`src/rtl/pc_call_stack.sv`:
```
// Program counter with a LIFO return-address stack (increment, load, call, return).
// Latency: 1 clock for every command; addr/depth/flags are registered.
// Backpressure: none; one command per clock, overflow/underflow flagged sticky instead of stalling.
module pc_call_stack #(
    parameter int          ADDR_W      = 12,
    parameter int          STACK_DEPTH = 4,
    parameter int unsigned RESET_ADDR  = 0
) (
    input  logic                                   clk_i,
    input  logic                                   reset_i,
    input  logic                                   incPC_i,
    input  logic                                   loadPC_i,
    input  logic                                   call_i,
    input  logic                                   ret_i,
    input  logic                                   clr_err_i,
    input  logic [ADDR_W-1:0]                      newaddr_i,
    output logic [ADDR_W-1:0]                      addr_o,
    output logic [$clog2(STACK_DEPTH+1)-1:0]       depth_o,
    output logic                                   stack_empty_o,
    output logic                                   stack_full_o,
    output logic                                   overflow_o,
    output logic                                   underflow_o
);

    localparam int DEPTH_W = $clog2(STACK_DEPTH + 1);

    logic [ADDR_W-1:0]  addr_q, addr_d;
    logic [DEPTH_W-1:0] depth_q, depth_d;
    logic               ovf_q, ovf_d;
    logic               unf_q, unf_d;

    // Return-address storage; deliberately not reset, entries above depth are never read.
    logic [ADDR_W-1:0]  stack_q [STACK_DEPTH];

    logic [ADDR_W-1:0]  addr_inc;
    logic [ADDR_W-1:0]  top;
    logic               empty;
    logic               full;
    logic               push_en;
    logic               ovf_evt;
    logic               unf_evt;

    assign addr_inc = addr_q + 1'b1;
    assign empty    = (depth_q == '0);
    assign full     = (depth_q == DEPTH_W'(STACK_DEPTH));

    // Select the top-of-stack entry (stack[depth-1]) without an out-of-range index.
    always_comb begin
        top = '0;
        for (int i = 0; i < STACK_DEPTH; i++) begin
            if (depth_q == DEPTH_W'(i + 1)) begin
                top = stack_q[i];
            end
        end
    end

    // Next-state decode: ret > call > loadPC > incPC, lower strobes ignored entirely.
    always_comb begin
        addr_d  = addr_q;
        depth_d = depth_q;
        push_en = 1'b0;
        ovf_evt = 1'b0;
        unf_evt = 1'b0;
        if (ret_i) begin
            if (empty) begin
                unf_evt = 1'b1;
            end else begin
                addr_d  = top;
                depth_d = depth_q - 1'b1;
            end
        end else if (call_i) begin
            if (full) begin
                ovf_evt = 1'b1;
            end else begin
                push_en = 1'b1;
                addr_d  = newaddr_i;
                depth_d = depth_q + 1'b1;
            end
        end else if (loadPC_i) begin
            addr_d = newaddr_i;
        end else if (incPC_i) begin
            addr_d = addr_inc;
        end
        // A fault in the same cycle as clr_err must survive the clear.
        ovf_d = (ovf_q & ~clr_err_i) | ovf_evt;
        unf_d = (unf_q & ~clr_err_i) | unf_evt;
    end

    // Control state: address, stack depth and sticky error flags.
    always_ff @(posedge clk_i or negedge reset_i) begin
        if (!reset_i) begin
            addr_q  <= ADDR_W'(RESET_ADDR);
            depth_q <= '0;
            ovf_q   <= 1'b0;
            unf_q   <= 1'b0;
        end else begin
            addr_q  <= addr_d;
            depth_q <= depth_d;
            ovf_q   <= ovf_d;
            unf_q   <= unf_d;
        end
    end

    // Push the return address into the slot addressed by the current depth.
    always_ff @(posedge clk_i) begin
        for (int i = 0; i < STACK_DEPTH; i++) begin
            if (push_en && depth_q == DEPTH_W'(i)) begin
                stack_q[i] <= addr_inc;
            end
        end
    end

    assign addr_o        = addr_q;
    assign depth_o       = depth_q;
    assign stack_empty_o = empty;
    assign stack_full_o  = full;
    assign overflow_o    = ovf_q;
    assign underflow_o   = unf_q;

endmodule

```
`config.mk`:
```
export PLATFORM = ihp-sg13g2
export DESIGN_NAME = pc_call_stack
export DESIGN_NICKNAME = d
export VERILOG_FILES = /design/src/rtl/pc_call_stack.sv
export SDC_FILE = /design/constraint.sdc
export NUM_CORES = 1
export LEC_CHECK = 0
export BUFFER_PORTS_ARGS = -buffer_cell sg13g2_buf_1
export CORE_ASPECT_RATIO = 2
export CORE_MARGIN = 20
export CORE_UTILIZATION = 53
export DETAILED_ROUTE_END_ITERATION = 10
export HOLD_SLACK_MARGIN = 0.05
export PLACE_DENSITY_LB_ADDON = 0.08
export SLEW_MARGIN = 20
export SYNTH_ARGS = -nofsm -noshare
export SYNTH_HDL_FRONTEND = slang
export SYNTH_SLANG_ARGS = --single-unit
```
`constraint.sdc`:
```
create_clock -name clk_i -period 1.08 [get_ports clk_i]
set_input_delay 0.216 -clock clk_i [delete_from_list [all_inputs] [get_ports clk_i]]
set_output_delay 0.216 -clock clk_i [all_outputs]
set_load 0.1 [all_outputs]
```
==> reports/results.ini, run 1 <==
[clock_tree]
cts_tree=built
cts_made_buffers=17
clk-insertion-delay-late_ns=0.30
h-tree-depth=4
cts_hold_buf=0
cts.sinks=65
clockBufferDepth=2
clk_pin_slew_ns=0.03
cts_root_buf=buf_8

[final_layout]
area_delta_synth_final_pct=48.2
final_layout_size_suffix_gt1_share_pct=26.1
n_antenna_cell=0
layout.nets=611
fillers=437
multi_input_area_um2=3030
sequential_cell_area_um2=3210

[timing]
drv_fanout=1
fmax_mhz=847
rsz0062_at_grt=yes
slew_headroom_pct=90.0
hold_viol=0
slew_viol_final=0
worstMarginPinSlew_ns=0.250
tns_ns=-1.35
setup_viol=32
fin_crit_ns=1.18
setup_slack_ns=-0.101
fin_crit_sh_pct=109
finalClockSkew_ns=0.00783

[logic_synthesis]
ys_types=32
syn_area_um2=6340
synth.most_common_cell=a21oi_1
synth_top_area_share_pct=50.2
synth_seq_cells=65
post_synth.cell_area_avg_um2=16.2
ys_top_cells_by_count=a21oi_1, dfrbpq_1, nor2_1
seq_area_frac_synth_pct=50.2
synth_top_cell_by_area=dfrbpq_1
yosys_warnings=1
ys_top_cells_by_area=dfrbpq_1, a21oi_1, nor2_1
synth_ff_type=dfrbpq_1
syn_inst=391

[die]
die_y_um=195
fp.dieW_um=117
taps=0
rows=40
core_um2=11600
start_util_pct=54.6
die_area_um2=22900
num_io_pins=38

[run]
drv_cap=0

[detailed_routing]
first_pass_iters=4
ant_nets=0
first_iter_violations=209
routed-via-count=3675
totalWireLength_mm=15.6
via_per_inst=6.07
drc=0
wire_per_inst_um=25.7

[global_routing]
grt_pass1_vias=3428
antenna_found_initial=0
grt_max_degree=17
grt.total_usage_pct=9.04
grt_pass1_wl_mm=22.7
overflow=0

[setup_path]
arrival_ns=1.35
worstPathRequired_ns=1.25
worstSetupPathType=register to register
cp-end-kind=register
critPathMaxFanout=4
critPathTopFamily=simple AND/OR/NAND/NOR gates
start_kind=register
reg2reg_setup_slack_ns=-0.10
crit_slowest_cell=dfrbpq_2
crit_buf_inv=2
crit_chain=and4_1 -> nand3_1 -> buf_4 -> nor3_2 -> xnor2_1 -> buf_2 -> a21oi_1
slowest_delay_ns=0.19

[pwr]
power.density_nw_per_um2=1470
swShare_pct=32.1
pwr-share-seq_pct=38.3
leakage_nw=231
switching_power_w=0.00444
ir_worst_vdd_mv=15.8
clockPowerShare_pct=22.9
power.internal_w=0.00941
p_comb_share_pct=38.7

[place]
gp_congestion=0.497
place_hpwl_mm=10.7
portBuffers=37
dp_worst_setup_slack_ns=-0.0892

[run_status]
run_status=finished, violations left
violations=max-fanout violations, negative setup slack

[hold_path]
hold_class=input pin to register

==> kinds of logic after synthesis <==
group | count (synthesis) | synth area share (%)
compound gates | 117 | 18.2
xor+xnor | 12 | 2.75
mux | 18 | 5.15
other cells | 1 | 0.114
flops | 65 | 50.2
buf+inv | 38 | 4.63
simple gates | 140 | 19.0
==> worst paths after layout <==
path,depth (start not counted),to,from
max,7,stack_q[1][11],addr_o[3]
min,3,overflow_o,clr_err_i
max reg2reg,7,stack_q[1][11],addr_o[3]
min reg2reg,2,stack_q[1][5],stack_q[1][5]
max in group asynchronous,2,depth_o[0],reset_i
min in group asynchronous,1,overflow_o,reset_i
==> per-stage QoR <==
step | total power [W] | utilization (%) | cell area [µm²] | std cells | hold slack [ns]
2_1_floorplan | 0.00821 | - | 6810 | 438 | 0.280
3_3_place_gp | 0.00949 | 67.2 | 7800 | 543 | 0.291
3_5_place_dp | 0.00959 | 67.2 | 7800 | 543 | 0.293
4_1_cts | 0.0133 | 77.3 | 8980 | 596 | 0.116
5_1_grt | 0.0144 | 81.0 | 9400 | 605 | 0.125
6_report | 0.0138 | 81.0 | 9400 | 605 | 0.125
==> power by group through the flow <==
| stage | logic [W] | clock network, W | registers, W |
|---|---|---|---|
| global route | 0.00573 | 0.00332 | 0.00539 |
| floorplan | 0.00208 | 0 | 0.00614 |
| CTS | 0.00478 | 0.00319 | 0.00528 |
| finish | 0.00536 | 0.00317 | 0.00531 |
| detailed placement | 0.00430 | 0 | 0.00529 |
| global placement | 0.00423 | 0 | 0.00526 |
==> state kept, by name, indices dropped and copies added, names as in the netlist <==
signal / cells
addr_o: 12
underflow_o: 1
stack_q: 48
overflow_o: 1
depth_o: 3
==> metal layers <==
metal | GRT usage [%] | wire (µm) | vias up
Metal2 | 26.3 | 9040 | 1711
Metal5 | 0 | 5 | -
Metal1 | - | - | 1781
Metal3 | 11.4 | 5440 | 179
Metal4 | 0.388 | 1090 | 4
==> worst reg2reg max path, stage by stage, from the launching register on <==
cell,delay (ns)
dfrbpq_2,0.19
and4_1,0.18
nand3_1,0.09
buf_4,0.10
nor3_2,0.12
xnor2_1,0.15
buf_2,0.15
a21oi_1,0.08
==> cell type report <==
class / instances / share of cell area, %
Clock inverter: 15 / 0.868
Timing Repair Buffer: 160 / 20.4
Clock buffer: 17 / 7.97
Inverter: 13 / 0.772
Tie cell: 48 / 3.70
Sequential cell: 65 / 34.1
Multi-Input combinational cell: 287 / 32.2
==> timing repair <==
item                                    CTS  global route
endpoints found under the setup margin   41            63
gates resized for setup                  31            56
setup buffers                            23            13
endpoints found under the hold margin     0             0
pin swaps                                10            22
==> placed cells by master, fill, tap and decap left out, types with 21 or more instances in the layout <==
cell type	n
buf_8	24
buf_2	37
a21oi_1	46
nand2_1	21
a21oi_2	22
buf_16	21
dfrbpq_1	53
nor2_1	57
tiehi	48
inv_1	27
buf_1	78
o21ai_1	22
(Power assumes the default switching activity.)
==> run 2: changes to the inputs <==
ABC_AREA = 1   (was default)
CORE_UTILIZATION = 52   (was 53)
==> run 2 against run 1 <==
Against the previous run:
- the run still ends with max-fanout violations, negative setup slack unresolved
- clock skew about the same
- sequential power rose by 2%
- cell area is 3.2% lower
- synthesized area is 9.4% lower
- flip-flop and latch count did not move
- clock-buffer cell count is the same
- critical path type unchanged
- clock power about the same
- critical endpoint is now stack_q[1][10]
- die area fell by 5.6%
- combinational power up 4.7%
==> reports/results.ini, run 2 <==
[clock_tree]
cts_tree=built  ; unchanged
cts_root_buf=buf_8  ; unchanged
clk_pin_slew_ns=0.03  ; about the same
cts_hold_buf=0  ; unchanged
cts.sinks=65  ; unchanged
h-tree-depth=4  ; unchanged
clk-insertion-delay-late_ns=0.30  ; about the same
cts_made_buffers=17  ; unchanged
clockBufferDepth=2  ; unchanged

[logic_synthesis]
seq_area_frac_synth_pct=55.4  ; was 50.2%
syn_inst=360  ; was 391
post_synth.cell_area_avg_um2=16.0  ; was 16.2 µm²
syn_area_um2=5750  ; was 6340 µm²
ys_types=25  ; was 32
synth.most_common_cell=a21oi_1  ; unchanged
synth_seq_cells=65  ; unchanged
synth_ff_type=dfrbpq_1  ; unchanged
synth_top_cell_by_area=dfrbpq_1  ; unchanged
synth_top_area_share_pct=55.4  ; was 50.2%
ys_top_cells_by_count=a21oi_1, dfrbpq_1, nor2_1  ; unchanged
ys_top_cells_by_area=dfrbpq_1, a21oi_1, nor2_1  ; unchanged
yosys_warnings=1  ; unchanged

[run]
drv_cap=0  ; unchanged

[run_status]
run_status=finished, violations left  ; unchanged
violations=max-fanout violations, negative setup slack  ; unchanged

[place]
place_hpwl_mm=9.68  ; was 10.7 mm
portBuffers=37  ; unchanged
gp_congestion=0.487  ; was 0.497
dp_worst_setup_slack_ns=-0.158  ; was -0.0892 ns
place_area_um2=7350  ; was 7800 µm²

[final_layout]
fin_util_pct=85.8  ; was 81.0%
largest_reg_flops=48  ; unchanged
final_cell_mix=buf_1, dfrbpq_1, tiehi  ; was buf_1, nor2_1, dfrbpq_1
n_antenna_cell=0  ; unchanged
area_delta_synth_final_pct=58.5  ; was 48.2%
layout.nets=572  ; was 611
fin_area_um2=9110  ; was 9400 µm²
layout_commonest_cell=buf_1  ; unchanged
largest-register=stack_q  ; unchanged
final_layout_size_suffix_gt1_share_pct=33.6  ; was 26.1%

[global_routing]
antenna_found_initial=0  ; unchanged
overflow=0  ; unchanged
grt.total_usage_pct=9.19  ; was 9.04%
grt_max_degree=17  ; unchanged
grt_pass1_vias=3124  ; was 3428
grt_pass1_wl_mm=21.3  ; was 22.7 mm

[detailed_routing]
routed-via-count=3405  ; was 3675
ant_nets=0  ; unchanged
totalWireLength_mm=15.3  ; was 15.6 mm
first_pass_iters=4  ; unchanged
via_per_inst=6.02  ; was 6.07
wire_per_inst_um=27.0  ; was 25.7 µm
first_iter_violations=299  ; was 209
drc=0  ; unchanged

[timing]
fmax_mhz=743  ; was 847 MHz
finalClockSkew_ns=0.00816  ; was 0.00783 ns
hold_viol=0  ; unchanged
slew_viol_final=0  ; unchanged
fin_crit_ns=1.35  ; was 1.18 ns
tns_ns=-6.65  ; was -1.35 ns
rsz0062_at_grt=yes  ; unchanged
drv_fanout=1  ; unchanged
slew_headroom_pct=88.9  ; was 90.0%
worstMarginPinSlew_ns=0.279  ; was 0.250 ns
setup_viol=45  ; was 32
fin_crit_sh_pct=125  ; was 109%
setup_slack_ns=-0.266  ; was -0.101 ns

[pwr]
pwr-share-seq_pct=38.2  ; was 38.3%
swShare_pct=33.9  ; was 32.1%
p_total_w=0.0142  ; was 0.0138 W
ir_worst_vdd_mv=15.2  ; was 15.8 mV
power.internal_w=0.00938  ; was 0.00941 W
clockPowerShare_pct=22.3  ; was 22.9%
leakage_nw=198  ; was 231 nW
p_comb_share_pct=39.5  ; was 38.7%
power.density_nw_per_um2=1560  ; was 1470 nW/µm²
switching_power_w=0.00481  ; was 0.00444 W

[die]
die_area_um2=21600  ; was 22900 µm²
start_util_pct=54.1  ; was 54.6%
core_um2=10600  ; was 11600 µm²
die_y_um=189  ; was 195 µm
num_io_pins=38  ; unchanged
taps=0  ; unchanged
rows=38  ; was 40
fp.dieW_um=114  ; was 117 µm

[setup_path]
critPathMaxFanout=4  ; unchanged
worstSetupPathType=register to register  ; unchanged
worstPathRequired_ns=1.25  ; about the same
cp-end-kind=register  ; unchanged
arrival_ns=1.51  ; was 1.35 ns
start_kind=register  ; unchanged

[hold_path]
hold_class=input pin to register  ; unchanged

run 2: cell types whose count changed in the layout (fill, tap and decap cells not counted), moves of 6 or more:
| cell | previous run | this run |
|---|---|---|
| mux2_1 | 18 | 4 |
| inv_2 | 1 | 7 |
| or2_1 | 6 | 0 |
| nor2_2 | 6 | 30 |
| nand2_2 | 3 | 9 |
| buf_1 | 78 | 72 |
| a21oi_2 | 22 | 38 |
| buf_8 | 24 | 31 |
| nand3b_1 | 6 | 0 |
| buf_4 | 17 | 4 |
| nor2_1 | 57 | 31 |
| a21oi_1 | 46 | 31 |
run 2: layout make-up:
class                           instances  area (µm²)
Clock buffer                           17         749
Clock inverter                         15        81.6
Fill cell                             343        1510
Inverter                               26         178
Multi-Input combinational cell        248        2600
Sequential cell                        65        3200
Tie cell                               48         348
Timing Repair Buffer                  147        1950
run 2: power groups by stage:
stage,Clock (W),Sequential (W),Combinational [W]
after floorplan,0,0.00629,0.00186
final,0.00317,0.00541,0.00561
after CTS,0.00318,0.00534,0.00491
after global routing,0.00330,0.00548,0.00595
after detailed placement,0,0.00535,0.00432
after global placement,0,0.00532,0.00422
run 2: cells by family after synthesis:
group / Yosys count / share of synthesized area, %
other: 1 / 0.126
DFF: 65 / 55.4
muxes: 4 / 1.26
AOI/OAI and AO/OA: 114 / 18.8
buffers and inverters: 46 / 5.31
xor gates and xnor gates: 10 / 2.53
and+or+nand+nor: 120 / 16.6
run 2: final timing paths:
check	from	endpoint	slack [ns]	depth (start not counted)
worst max-delay path	addr_o[2]	stack_q[1][10]	-0.27	9
worst min-delay path	clr_err_i	underflow_o	0.14	3
worst max register to register	addr_o[2]	stack_q[1][10]	-0.27	9
worst min register to register	underflow_o	underflow_o	0.29	2
max in group asynchronous	reset_i	addr_o[4]	0.57	2
min in group asynchronous	reset_i	addr_o[1]	0.15	1
run 2: critical path, stage by stage (launching register included):
cell      delay (ns)
dfrbpq_2        0.20
inv_2           0.04
nor3_2          0.11
nand4_1         0.13
buf_2           0.12
nor3_2          0.15
nand2_1         0.12
xor2_1          0.13
buf_2           0.14
a21oi_2         0.07
run 2: per-stage QoR:
| step | std cells | hold WS (ns) |
|---|---|---|
| 6_report | 566 | 0.142 |
| 5_1_grt | 566 | 0.140 |
| 4_1_cts | 552 | 0.135 |
| 2_1_floorplan | 407 | 0.279 |
| 3_3_place_gp | 507 | 0.279 |
| 3_5_place_dp | 507 | 0.284 |
run 2: metal layers:
layer / track usage (%) / up-vias / wire, µm
Metal5: 0 / - / 0
Metal3: 12.5 / 160 / 5680
Metal1: - / 1630 / -
Metal2: 25.1 / 1615 / 8590
Metal4: 0.495 / 0 / 981
run 2: what timing repair did:
action	CTS	global route
gates cloned	0	0
endpoints found under the setup margin	37	65
setup buffers	15	19
gates resized for setup	57	60
hold endpoints to repair	0	0
pin swaps	14	18
==> run 3: changes to the inputs <==
CORE_UTILIZATION = 30   (was 52)
==> run 3 against run 2 <==
Against the previous run:
- the flow still finishes with violations (max-fanout violations, negative setup slack)
- largest cell class unchanged
- cell area rose by 6.5%
- hold slack worse by 0.018 ns
- via count down 6.4%
- combinational power grew 11%
- sequential power hardly changed
- clock-buffer cell count stayed put
- flip-flop and latch count unchanged
- power increased by 4.5%
- routed wire length is 0.43% higher
- highest routed layer unchanged
- core utilization is 34 points lower
- clock skew about the same
==> reports/results.ini, run 3 (synthesized netlist as in run 2, its figures left out) <==
[global_routing]
overflow=0  ; unchanged
antenna_found_initial=0  ; unchanged
grt.total_usage_pct=6.71  ; was 9.19%
grt_max_degree=17  ; unchanged
grt_pass1_wl_mm=22.8  ; was 21.3 mm
grt_pass1_vias=3262  ; was 3124

[final_layout]
stdcell_count=592  ; was 566
area_delta_synth_final_pct=68.7  ; was 58.5%
multi_input_area_um2=2670  ; was 2600 µm²
final_cell_mix=buf_1, dfrbpq_1, tiehi  ; unchanged
sequential_cell_area_um2=3200  ; unchanged
final_layout_size_suffix_gt1_share_pct=38.0  ; was 33.6%
fillers=1097  ; was 343
n_antenna_cell=0  ; unchanged
largest_reg_flops=48  ; unchanged
layout.nets=598  ; was 572
layout_commonest_cell=buf_1  ; unchanged
largest-register=stack_q  ; unchanged

[pwr]
ir_worst_vdd_mv=12.2  ; was 15.2 mV
p_total_w=0.0148  ; was 0.0142 W
power.density_nw_per_um2=1530  ; was 1560 nW/µm²
leakage_nw=658  ; was 198 nW

[setup_path]
slowest_delay_ns=0.20  ; about the same
reg2reg_setup_slack_ns=-0.15  ; was -0.27 ns
worstSetupPathType=register to output pin  ; was register to register
cp-end-kind=output pin  ; was register
worstPathRequired_ns=0.86  ; was 1.25 ns
critPathMaxFanout=3  ; was 4
arrival_ns=1.03  ; was 1.51 ns
reg2reg_from=addr_o[1]  ; was addr_o[2]
start_kind=register  ; unchanged
crit_slowest_cell=dfrbpq_2  ; unchanged
startpoint=depth_o[0]  ; was addr_o[2]
crit_chain=nor2_2 -> buf_1 -> nand2_2 -> inv_4 -> buf_8 -> buf_8 -> buf_16  ; was inv_2 -> nor3_2 -> nand4_1 -> buf_2 -> nor3_2 -> nand2_1 -> xor2_1 -> buf_2 -> a21oi_2
rr_worst_depth=8  ; was 9
r2r-end=stack_q[1][10]  ; unchanged
crit_path_frequent_cell=buf_8

[detailed_routing]
drc=0  ; unchanged
first_pass_iters=4  ; unchanged
totalWireLength_mm=15.3  ; about the same
route.metal4.wl_um=203  ; was 981 µm
via_per_inst=5.38  ; was 6.02
routed-via-count=3187  ; was 3405
first_iter_violations=182  ; was 299
wl_metal3_mm=6.07  ; was 5.68 mm
wl_metal2_mm=9.05  ; was 8.59 mm
wire_per_inst_um=25.9  ; was 27.0 µm
ant_nets=0  ; unchanged

[clock_tree]
clockBufferDepth=2  ; unchanged
cts_tree=built  ; unchanged
clk-insertion-delay-late_ns=0.30  ; about the same
h-tree-depth=4  ; unchanged
cts_hold_buf=0  ; unchanged
cts_root_buf=buf_8  ; unchanged
clk_pin_slew_ns=0.03  ; about the same
cts_made_buffers=17  ; unchanged
cts.sinks=65  ; unchanged

[hold_path]
hold_class=input pin to async pin  ; was input pin to register

[timing]
fin_crit_sh_pct=116  ; was 125%
slew_headroom_pct=90.9  ; was 88.9%
slew_viol_final=0  ; unchanged
rsz0062_at_grt=yes  ; unchanged
finalClockSkew_ns=0.00818  ; was 0.00816 ns
drv_fanout=1  ; unchanged
fin_crit_ns=1.25  ; was 1.35 ns
fmax_mhz=800  ; was 743 MHz
hold_viol=0  ; unchanged
worstMarginPinSlew_ns=0.228  ; was 0.279 ns
setup_viol=47  ; was 45
setup_slack_ns=-0.171  ; was -0.266 ns

[die]
die_area_um2=32500  ; was 21600 µm²
start_util_pct=30.6  ; was 54.1%
fp.dieW_um=138  ; was 114 µm
rows=51  ; was 38
taps=0  ; unchanged
die_y_um=236  ; was 189 µm
core_um2=18800  ; was 10600 µm²
num_io_pins=38  ; unchanged

[place]
dp_cells=520  ; was 507
gp_congestion=0.550  ; was 0.487
portBuffers=37  ; unchanged
place_hpwl_mm=11.1  ; was 9.68 mm

[run_status]
run_status=finished, violations left  ; unchanged
violations=max-fanout violations, negative setup slack  ; unchanged

[run]
drv_cap=0  ; unchanged

[run 3: cell count changes in the layout (fill, tap and decap cells not counted), moves of 2 or more]
| cell | delta |
|---|---|
| a21oi_2 | +7 |
| nand2_1 | -5 |
| buf_8 | +10 |
| a21oi_1 | -7 |
| buf_1 | +7 |
| nand2_2 | +5 |
| nor2b_1 | -2 |
| nor2b_2 | +2 |
| buf_2 | +4 |
| buf_16 | +4 |
[run 3: metal layers]
layer | GRT usage (%) | vias up | part of all wire (%)
Metal5 | 0 | - | 0
Metal4 | 0.117 | 0 | 1.3
Metal3 | 9.29 | 37 | 40
Metal2 | 18.7 | 1458 | 59
Metal1 | - | 1692 | -
[run 3: through the flow]
step	setup WS [ns]	cell area, µm²	TNS [ns]	utilization, %	hold WS (ns)
6_report	-0.171	9690	-3.22	51.6	0.124
5_1_grt	-0.242	9690	-7.83	51.6	0.115
4_1_cts	-0.142	8720	-3.28	46.4	0.118
3_5_place_dp	-0.163	7380	-5.15	39.3	0.282
3_3_place_gp	-0.189	7380	-5.10	39.3	0.280
2_1_floorplan	-0.507	6250	-10.18	-	0.279
[run 3: timing repair]
item	4_1_cts	5_1_grt
setup buffers	25	26
endpoints found under the setup margin	47	68
cloned	0	0
pin swaps	13	33
gates resized for setup	58	120
[run 3: critical path, delay by kind of cell, from the launching register on]
kind | cells | cell delay [ns]
flops | 1 | 0.20
buf+inv | 5 | 0.38
simple gates | 2 | 0.16
[run 3: cell type report]
class | count | area share, %
clock inverter | 15 | 0.842
timing repair buffer | 173 | 25.5
inverter | 26 | 1.83
clock buffer | 17 | 7.73
multi-input combinational | 248 | 27.6
tie | 48 | 3.59
sequential | 65 | 33.0
[run 3: where the power goes]
part | switching, W | total, W | internal, W
Clock | 0.000938 | 0.00320 | 0.00226
Combinational | 0.00344 | 0.00623 | 0.00278
Sequential | 0.000507 | 0.00540 | 0.00490
Total | 0.00489 | 0.0148 | 0.00994
[run 3: worst max path at each step]
stage / slack [ns] / to
final: -0.17 / stack_full_o
after global routing: -0.24 / stack_q[1][10]
after CTS: -0.14 / stack_q[1][10]
after detailed placement: -0.16 / stack_q[1][11]
after global placement: -0.19 / stack_q[1][11]
after floorplan: -0.51 / addr_o[10]
